File: config.mk
export PLATFORM = asap7
export DESIGN_NAME = multicycle_control
export DESIGN_NICKNAME = d
export VERILOG_FILES = /design/src/rtl/multicycle_control.sv
export SDC_FILE = /design/constraint.sdc
export NUM_CORES = 1
export LEC_CHECK = 0
export BUFFER_PORTS_ARGS = -buffer_cell BUFx2_ASAP7_75t_R
export CORE_MARGIN = 1.2
export CORE_UTILIZATION = 45
export CORNER = TC
export CTS_BUF_LIST = BUFx16f_ASAP7_75t_R
export DETAILED_ROUTE_END_ITERATION = 10
export PLACE_DENSITY = 0.81
export SYNTH_ARGS = -nofsm -noshare
export SYNTH_HDL_FRONTEND = slang
export SYNTH_SLANG_ARGS = --single-unit
File: constraint.sdc
# times in ps, capacitances in fF
create_clock -name clk -period 700 [get_ports clk]
set_clock_uncertainty 10 [all_clocks]
set_input_delay 105 -clock clk [delete_from_list [all_inputs] [get_ports clk]]
set_output_delay 105 -clock clk [all_outputs]
set_load 5 [all_outputs]
File: src/rtl/multicycle_control.sv
// rtl/multicycle_control.sv - multi-cycle control FSM with memory handshake, timeout and illegal-opcode traps
module multicycle_control #(
  parameter int ALUOP_W     = 7,
  parameter int MEM_TIMEOUT = 15,
  parameter int TMR_W       = 4
) (
  input  logic               clk,
  input  logic               rst_n,
  input  logic [5:0]         opcode,
  input  logic               mem_ready,
  output logic               pc_write,
  output logic               pc_write_cond,
  output logic               ir_write,
  output logic               i_or_d,
  output logic               reg_dst,
  output logic               mem_to_reg,
  output logic               mem_write,
  output logic [1:0]         mem_read,
  output logic               alu_src_a,
  output logic [1:0]         alu_src_b,
  output logic [ALUOP_W-1:0] alu_op,
  output logic               reg_write,
  output logic [1:0]         pc_source,
  output logic [3:0]         state,
  output logic               trap
);

  localparam logic [3:0] S_FETCH  = 4'd0;
  localparam logic [3:0] S_DECODE = 4'd1;
  localparam logic [3:0] S_MEMADR = 4'd2;
  localparam logic [3:0] S_MEMRD  = 4'd3;
  localparam logic [3:0] S_MEMWB  = 4'd4;
  localparam logic [3:0] S_MEMWR  = 4'd5;
  localparam logic [3:0] S_EXEC   = 4'd6;
  localparam logic [3:0] S_RWB    = 4'd7;
  localparam logic [3:0] S_BRANCH = 4'd8;
  localparam logic [3:0] S_JUMP   = 4'd9;
  localparam logic [3:0] S_ADDIEX = 4'd10;
  localparam logic [3:0] S_ADDIWB = 4'd11;
  localparam logic [3:0] S_TRAP   = 4'd12;

  localparam logic [5:0] OP_RTYPE = 6'b000000;
  localparam logic [5:0] OP_LB    = 6'b100000;
  localparam logic [5:0] OP_LH    = 6'b100001;
  localparam logic [5:0] OP_LW    = 6'b100011;
  localparam logic [5:0] OP_SW    = 6'b101011;
  localparam logic [5:0] OP_BEQ   = 6'b000100;
  localparam logic [5:0] OP_J     = 6'b000010;
  localparam logic [5:0] OP_ADDI  = 6'b001000;

  localparam logic [ALUOP_W-1:0] ALU_ADD   = ALUOP_W'(0);
  localparam logic [ALUOP_W-1:0] ALU_SUB   = ALUOP_W'(1);
  localparam logic [ALUOP_W-1:0] ALU_FUNCT = ALUOP_W'(2);

  logic [3:0]       state_q, state_d;
  logic [TMR_W-1:0] wait_cnt_q, wait_cnt_d;
  logic             trap_q, trap_d;
  logic             waiting, timeout;

  logic               pc_write_s, pc_write_cond_s, ir_write_s, i_or_d_s;
  logic               reg_dst_s, mem_to_reg_s, mem_write_s, alu_src_a_s, reg_write_s;
  logic [1:0]         mem_read_s, alu_src_b_s, pc_source_s;
  logic [ALUOP_W-1:0] alu_op_s;

  always_comb begin
    waiting = (state_q == S_FETCH) || (state_q == S_MEMRD) || (state_q == S_MEMWR);
    timeout = waiting && !mem_ready && (wait_cnt_q == TMR_W'(MEM_TIMEOUT));
  end

  always_comb begin
    state_d = state_q;
    case (state_q)
      S_FETCH:  if (mem_ready) state_d = S_DECODE;
      S_DECODE: begin
        case (opcode)
          OP_RTYPE:            state_d = S_EXEC;
          OP_LB, OP_LH, OP_LW: state_d = S_MEMADR;
          OP_SW:               state_d = S_MEMADR;
          OP_BEQ:              state_d = S_BRANCH;
          OP_J:                state_d = S_JUMP;
          OP_ADDI:             state_d = S_ADDIEX;
          default:             state_d = S_TRAP;
        endcase
      end
      S_MEMADR: state_d = (opcode == OP_SW) ? S_MEMWR : S_MEMRD;
      S_MEMRD:  if (mem_ready) state_d = S_MEMWB;
      S_MEMWB:  state_d = S_FETCH;
      S_MEMWR:  if (mem_ready) state_d = S_FETCH;
      S_EXEC:   state_d = S_RWB;
      S_RWB:    state_d = S_FETCH;
      S_BRANCH: state_d = S_FETCH;
      S_JUMP:   state_d = S_FETCH;
      S_ADDIEX: state_d = S_ADDIWB;
      S_ADDIWB: state_d = S_FETCH;
      default:  state_d = S_TRAP;
    endcase
    if (timeout) state_d = S_TRAP;
  end

  // Counting only while stalled in the same wait state gives clear-on-entry and clear-on-ready for free.
  always_comb begin
    wait_cnt_d = '0;
    if (waiting && !mem_ready && (state_d == state_q)) wait_cnt_d = wait_cnt_q + TMR_W'(1);
    trap_d = trap_q || (state_d == S_TRAP);
  end

  always_ff @(posedge clk) begin
    if (!rst_n) begin
      state_q    <= S_FETCH;
      wait_cnt_q <= '0;
      trap_q     <= 1'b0;
    end else begin
      state_q    <= state_d;
      wait_cnt_q <= wait_cnt_d;
      trap_q     <= trap_d;
    end
  end

  always_comb begin
    pc_write_s      = 1'b0;
    pc_write_cond_s = 1'b0;
    ir_write_s      = 1'b0;
    i_or_d_s        = 1'b0;
    reg_dst_s       = 1'b0;
    mem_to_reg_s    = 1'b0;
    mem_write_s     = 1'b0;
    mem_read_s      = 2'b00;
    alu_src_a_s     = 1'b0;
    alu_src_b_s     = 2'b00;
    alu_op_s        = ALU_ADD;
    reg_write_s     = 1'b0;
    pc_source_s     = 2'b00;
    case (state_q)
      S_FETCH: begin
        mem_read_s  = 2'b11;
        alu_src_b_s = 2'b01;
        ir_write_s  = mem_ready;
        pc_write_s  = mem_ready;
      end
      S_DECODE: alu_src_b_s = 2'b11;
      S_MEMADR: begin
        alu_src_a_s = 1'b1;
        alu_src_b_s = 2'b10;
      end
      S_MEMRD: begin
        i_or_d_s = 1'b1;
        case (opcode)
          OP_LB:   mem_read_s = 2'b01;
          OP_LH:   mem_read_s = 2'b10;
          default: mem_read_s = 2'b11;
        endcase
      end
      S_MEMWB: begin
        reg_write_s  = 1'b1;
        mem_to_reg_s = 1'b1;
      end
      S_MEMWR: begin
        i_or_d_s    = 1'b1;
        mem_write_s = 1'b1;
      end
      S_EXEC: begin
        alu_src_a_s = 1'b1;
        alu_op_s    = ALU_FUNCT;
      end
      S_RWB: begin
        reg_write_s = 1'b1;
        reg_dst_s   = 1'b1;
      end
      S_BRANCH: begin
        alu_src_a_s     = 1'b1;
        alu_op_s        = ALU_SUB;
        pc_write_cond_s = 1'b1;
        pc_source_s     = 2'b01;
      end
      S_JUMP: begin
        pc_write_s  = 1'b1;
        pc_source_s = 2'b10;
      end
      S_ADDIEX: begin
        alu_src_a_s = 1'b1;
        alu_src_b_s = 2'b10;
      end
      S_ADDIWB: reg_write_s = 1'b1;
      default: ;
    endcase
  end

  // Reset forces every output low combinationally so an aborted instruction cannot strobe anything.
  always_comb begin
    pc_write      = rst_n & pc_write_s;
    pc_write_cond = rst_n & pc_write_cond_s;
    ir_write      = rst_n & ir_write_s;
    i_or_d        = rst_n & i_or_d_s;
    reg_dst       = rst_n & reg_dst_s;
    mem_to_reg    = rst_n & mem_to_reg_s;
    mem_write     = rst_n & mem_write_s;
    mem_read      = rst_n ? mem_read_s  : 2'b00;
    alu_src_a     = rst_n & alu_src_a_s;
    alu_src_b     = rst_n ? alu_src_b_s : 2'b00;
    alu_op        = rst_n ? alu_op_s    : '0;
    reg_write     = rst_n & reg_write_s;
    pc_source     = rst_n ? pc_source_s : 2'b00;
    state         = rst_n ? state_q     : 4'd0;
    trap          = rst_n & trap_q;
  end

endmodule

# Yosys cells after proc, flatten, opt, wreduce, memory -nomap -nowiden

Index checks and enable logic that the tools add are counted.

Bits in registers: 9
Word-level logic and storage cells: 77

Muxes and demuxes: 26
Add/sub/neg operators: 1
Reduce and logical (&&, ||, !) cells: 16
Equality and inequality tests: 21
Bitwise operators: 10

Operators with widths:

| kind                | count |
|---|---|
| $pmux 4 s8          | 1 |
| $eq 4x4->1 const B  | 6 |
| $eq 6x6->1 const B  | 4 |
| $mux 4              | 5 |
| $pmux 4 s5          | 1 |
| $eq 4x3->1 const B  | 4 |
| $pmux 2 s2          | 4 |
| $and 1x1->1         | 10 |
| $eq 4x2->1 const B  | 2 |
| $mux 1              | 8 |
| $reduce_or 4->1     | 2 |
| $mux 7              | 1 |
| $eq 6x2->1 const B  | 1 |
| $eq 6x3->1 const B  | 1 |
| $eq 6x4->1 const B  | 1 |
| $logic_not 6->1     | 1 |
| $mux 2              | 3 |
| $pmux 2 s3          | 1 |
| $reduce_or 5->1     | 1 |
| $add 4x1->4 const B | 1 |
| $eq 4x1->1 const B  | 1 |
| $eq 4x4->1          | 1 |
| $logic_not 4->1     | 1 |
| $reduce_or 2->1     | 2 |
| other kinds (7)     | 11 |

# Depth between registers and ports, before layout

Word-level depth: 9
Gate-level depth with buffers: 7

# Least setup slack after synthesis

No wires, ideal clock.

Path type: in2out
Start: input opcode[1]
End: output mem_read[1]
Cell stages on the path: 4
Setup slack: 352.2 ps
Arrival time: 232.8 ps
Required time: 585.0 ps
Path buffers: 1
Path through: BUFx6f OR5x1 OA21x2 OA21x2

Longest elaborated chain between the ends: 4
Elaborated cells on any way between the ends: 5
Classes of those cells: 2 x eq/ne; 3 x mux

Ends and longest elaborated chain:

| element      | RTL line | RTL |
|---|---|---|
| from (decl)  | 9        | `input logic [5:0] opcode,` |
| $eq 6x6->1   | 147      | `case (opcode)` |
| $pmux 2 s2 * | 147      |  |
| $pmux 2 s2 * | 133      | `case (state_q)` |
| $mux 2 *     | 197      | `mem_read = rst_n ? mem_read_s : 2'b00;` |
| to (decl)    | 18       | `output logic [1:0] mem_read,` |

Mark *: on every way between the ends. The rest lies on a longest branch, timed or not.

# Worst setup path in the final report

Start: register state_q[3]
End: output pc_write

Longest elaborated chain between the ends: 3
Elaborated cells on any way between the ends: 4
Classes of those cells: 1 x eq/ne; 1 x mux; 1 x bitwise; 1 x reduce/logical

Ends and longest elaborated chain:

| element                                              | RTL line | RTL |
|---|---|---|
| from (decl)                                          | 55       | `logic [3:0] state_q, state_d;` |
| from (signal assigned)                               | 113      | `state_q <= state_d;` |
| $eq 4x4->1 / $logic_not 4->1 (equally long branches) | 133      |  |
| $pmux 1 s2 *                                         | 133      |  |
| $and 1x1->1 *                                        | 190      | `pc_write = rst_n & pc_write_s;` |
| to (decl)                                            | 11       | `output logic pc_write,` |

Marked as above.

==> metrics.txt <==
Setup Crit Path Kind flop to output port; Remaining DRCs 0; RSZ-0062 raised after global routing false; setup_tns 0 ps; CP Launch Type flop; worst reg2reg path depth 6; crit path time final around 410 ps; outcome completed; Rel. slew slack approximately 47%; WP data arrival ~300 ps; pin count of the biggest net entering global routing 19; Vias 1338; antenna fix cells 0; Req. time, crit path 585 ps; Yosys cell types 35; Synth area leader DFFHQNx1; Clk Latency, worst-skew pair approximately 34 ps; CP max stage delay approximately 95 ps; # nets final 176; die width 8.42 um; ys async rst share 0%; Setup crit end pc_write; hold_buf cts 0; DR WL/cell roughly 1.6 um; PwrDens 4060 nW/um^2; Clock Path Buffers 2; Worst setup EP type output port; vias in the first global route 1306; final core occ a little under three fifths; hold slack roughly 61 ps; most frequent cells after synthesis 17 x AND2x2, 11 x AND3x1, 11 x INVx1, 10 x BUFx2; IO Port Bufs 30; Routed WL roughly 340 um; share of the synthesized area in the top cell type 16.1%; dpl hpwl ~270 um; CP max stage cell DFFHQNx1; Synth Register Bits 9; Initial Util slightly below 50%; Cells after Synth 145; min-delay worst type flop to flop; Reg clk slew, reported paths around 7.6 ps; Overflow after GRT 0; die outline area around 71 um^2; top-count cell post-synth AND2x2; FF-to-FF End wait_cnt_q[3]; sequential element share of the synthesized area 16.1%; critical path peak fanout 17; Register-to-Register Setup Slack about 360 ps; Avg Cell Area, Syn 0.113 um^2; Setup Fix Bufs, Post-CTS 0; P_leak between 15 and 20 nW; CP Launch Point state_q[3]; Worst-Margin Slew between 150 and 200 ps; TritonCTS clock tree built; Post-Syn Area ~16 um^2; Avg Vias per Cell ~6.4; H-tree Lvls 1; VDD IR max 0.00164 V; # rows 21; worst flop-to-flop path startpoint state_q[1]; Synth area leaders DFFHQNx1 16%, AND2x2 9.1%, AND4x2 6.4%; drt first pass iters 3; fmax 2420 MHz; DIE HEIGHT approximately 8.4 um; area grow syn2layout 17.2%; share of cells above drive strength 1 roughly 50%; GRT Total Usage 6.14%; number of I/O pins 36; Top FF cell, synth DFFHQNx1; post-CTS resize count 0; Final Slew Violations 0; Core Box Area 33.7 um^2; DR iter-0 viols 51; crit-path cells INVx1 > AND2x2 > AND4x2 > OR2x2 > BUFx2; total CTS buffers 3; endpoints failing hold 0; first-pass GRT wire length approximately 560 um; MaxCap Viol Count 0; Clock Sinks 9; final setup fails 0; Root Driver BUFx16f; Tcrit/Tclk final 59.1%; GPL Wtd Cong between 0.5 and 0.6; Ys Warns 1; DRT antenna net count 0
kinds of logic after synthesis:
| family | after synthesis | share of synthesized area (%) |
|---|---|---|
| AO/OA/AOI/OAI | 26 | 18.2 |
| XOR/XNOR | 5 | 5.00 |
| buffers and inverters | 30 | 15.1 |
| flip-flops | 9 | 16.1 |
| other | 1 | 0.268 |
| AND/OR/NAND/NOR | 74 | 45.3 |
critical path, delay by kind of cell (launching register included):
family        cells  cell delay, ps
simple gates      3              89
buf+inv           2              76
flops             1              95
report_power, final:
part | leakage, nW | total (mW) | switching (mW) | internal (mW)
Sequential | 1.99 | 0.0191 | 0.00253 | 0.0166
Combinational | 15.0 | 0.0210 | 0.0116 | 0.00938
Clock | 1.56 | 0.0376 | 0.00785 | 0.0298
Total | 18.5 | 0.0777 | 0.0220 | 0.0557
per-layer routing:
metal  vias up  track usage [%]  wire length [um]
M1         539                -                 -
M2         689             11.6               100
M3          83             12.8               176
M4          27             2.68                35
M5           0             2.99                23
M6           0                0                 0
M7           -                0                 0
registers in the layout (all words and copies together) (netlist names):
| signal | flops |
|---|---|
| state_q | 4 |
| trap_q | 1 |
| wait_cnt_q | 4 |
stage by stage:
step / total power, mW / std cells / cell area (um^2) / setup WS, ps
finish: 0.0777 / 208 / 19.1 / 287
global route: 0.0800 / 208 / 19.1 / 277
CTS: 0.0780 / 208 / 19.1 / 289
detailed placement: 0.0403 / 204 / 18.1 / 308
global placement: 0.0400 / 204 / 18.1 / 311
floorplan: 0.0382 / 149 / 16.5 / 352
final cells by class:
| type | instances | area (um^2) |
|---|---|---|
| repair buffers | 30 | 2.19 |
| clock buffers | 3 | 0.962 |
| fillers | 185 | 14.6 |
| inverters | 13 | 0.685 |
| multi-input cells | 105 | 11.2 |
| flip-flops and latches | 9 | 2.62 |
| well taps | 42 | 1.22 |
| clock inverters | 1 | 0.0437 |
| tie cells | 5 | 0.219 |
worst min path at each step:
stage	startpoint	to	slack, ps	depth (start not counted)
3_3_place_gp	trap_q	trap_q	60	2
6_report	trap_q	trap_q	61	2
3_5_place_dp	trap_q	trap_q	60	2
5_1_grt	trap_q	trap_q	63	2
2_1_floorplan	wait_cnt_q[0]	wait_cnt_q[0]	60	1
4_1_cts	trap_q	trap_q	61	2
cell usage in the layout (no fill, tap or decap), types with 2 or more instances in the layout:
cell,netlist,routed
AND2x2,17,17
AND3x1,11,11
AND4x1,7,7
AND4x2,9,9
AO21x1,8,8
BUFx16f,0,3
BUFx2,10,30
DFFHQNx1,9,9
INVx1,11,12
NAND2x1,5,5
NOR2x1,6,6
OA211x2,4,4
OA21x2,6,6
OA31x2,2,2
OAI21x1,3,3
OR2x4,2,2
OR3x1,9,9
OR5x1,2,2
TIELOx1,1,5
XOR2x2,4,4
Note: power is estimated with default switching activity, not from simulation.
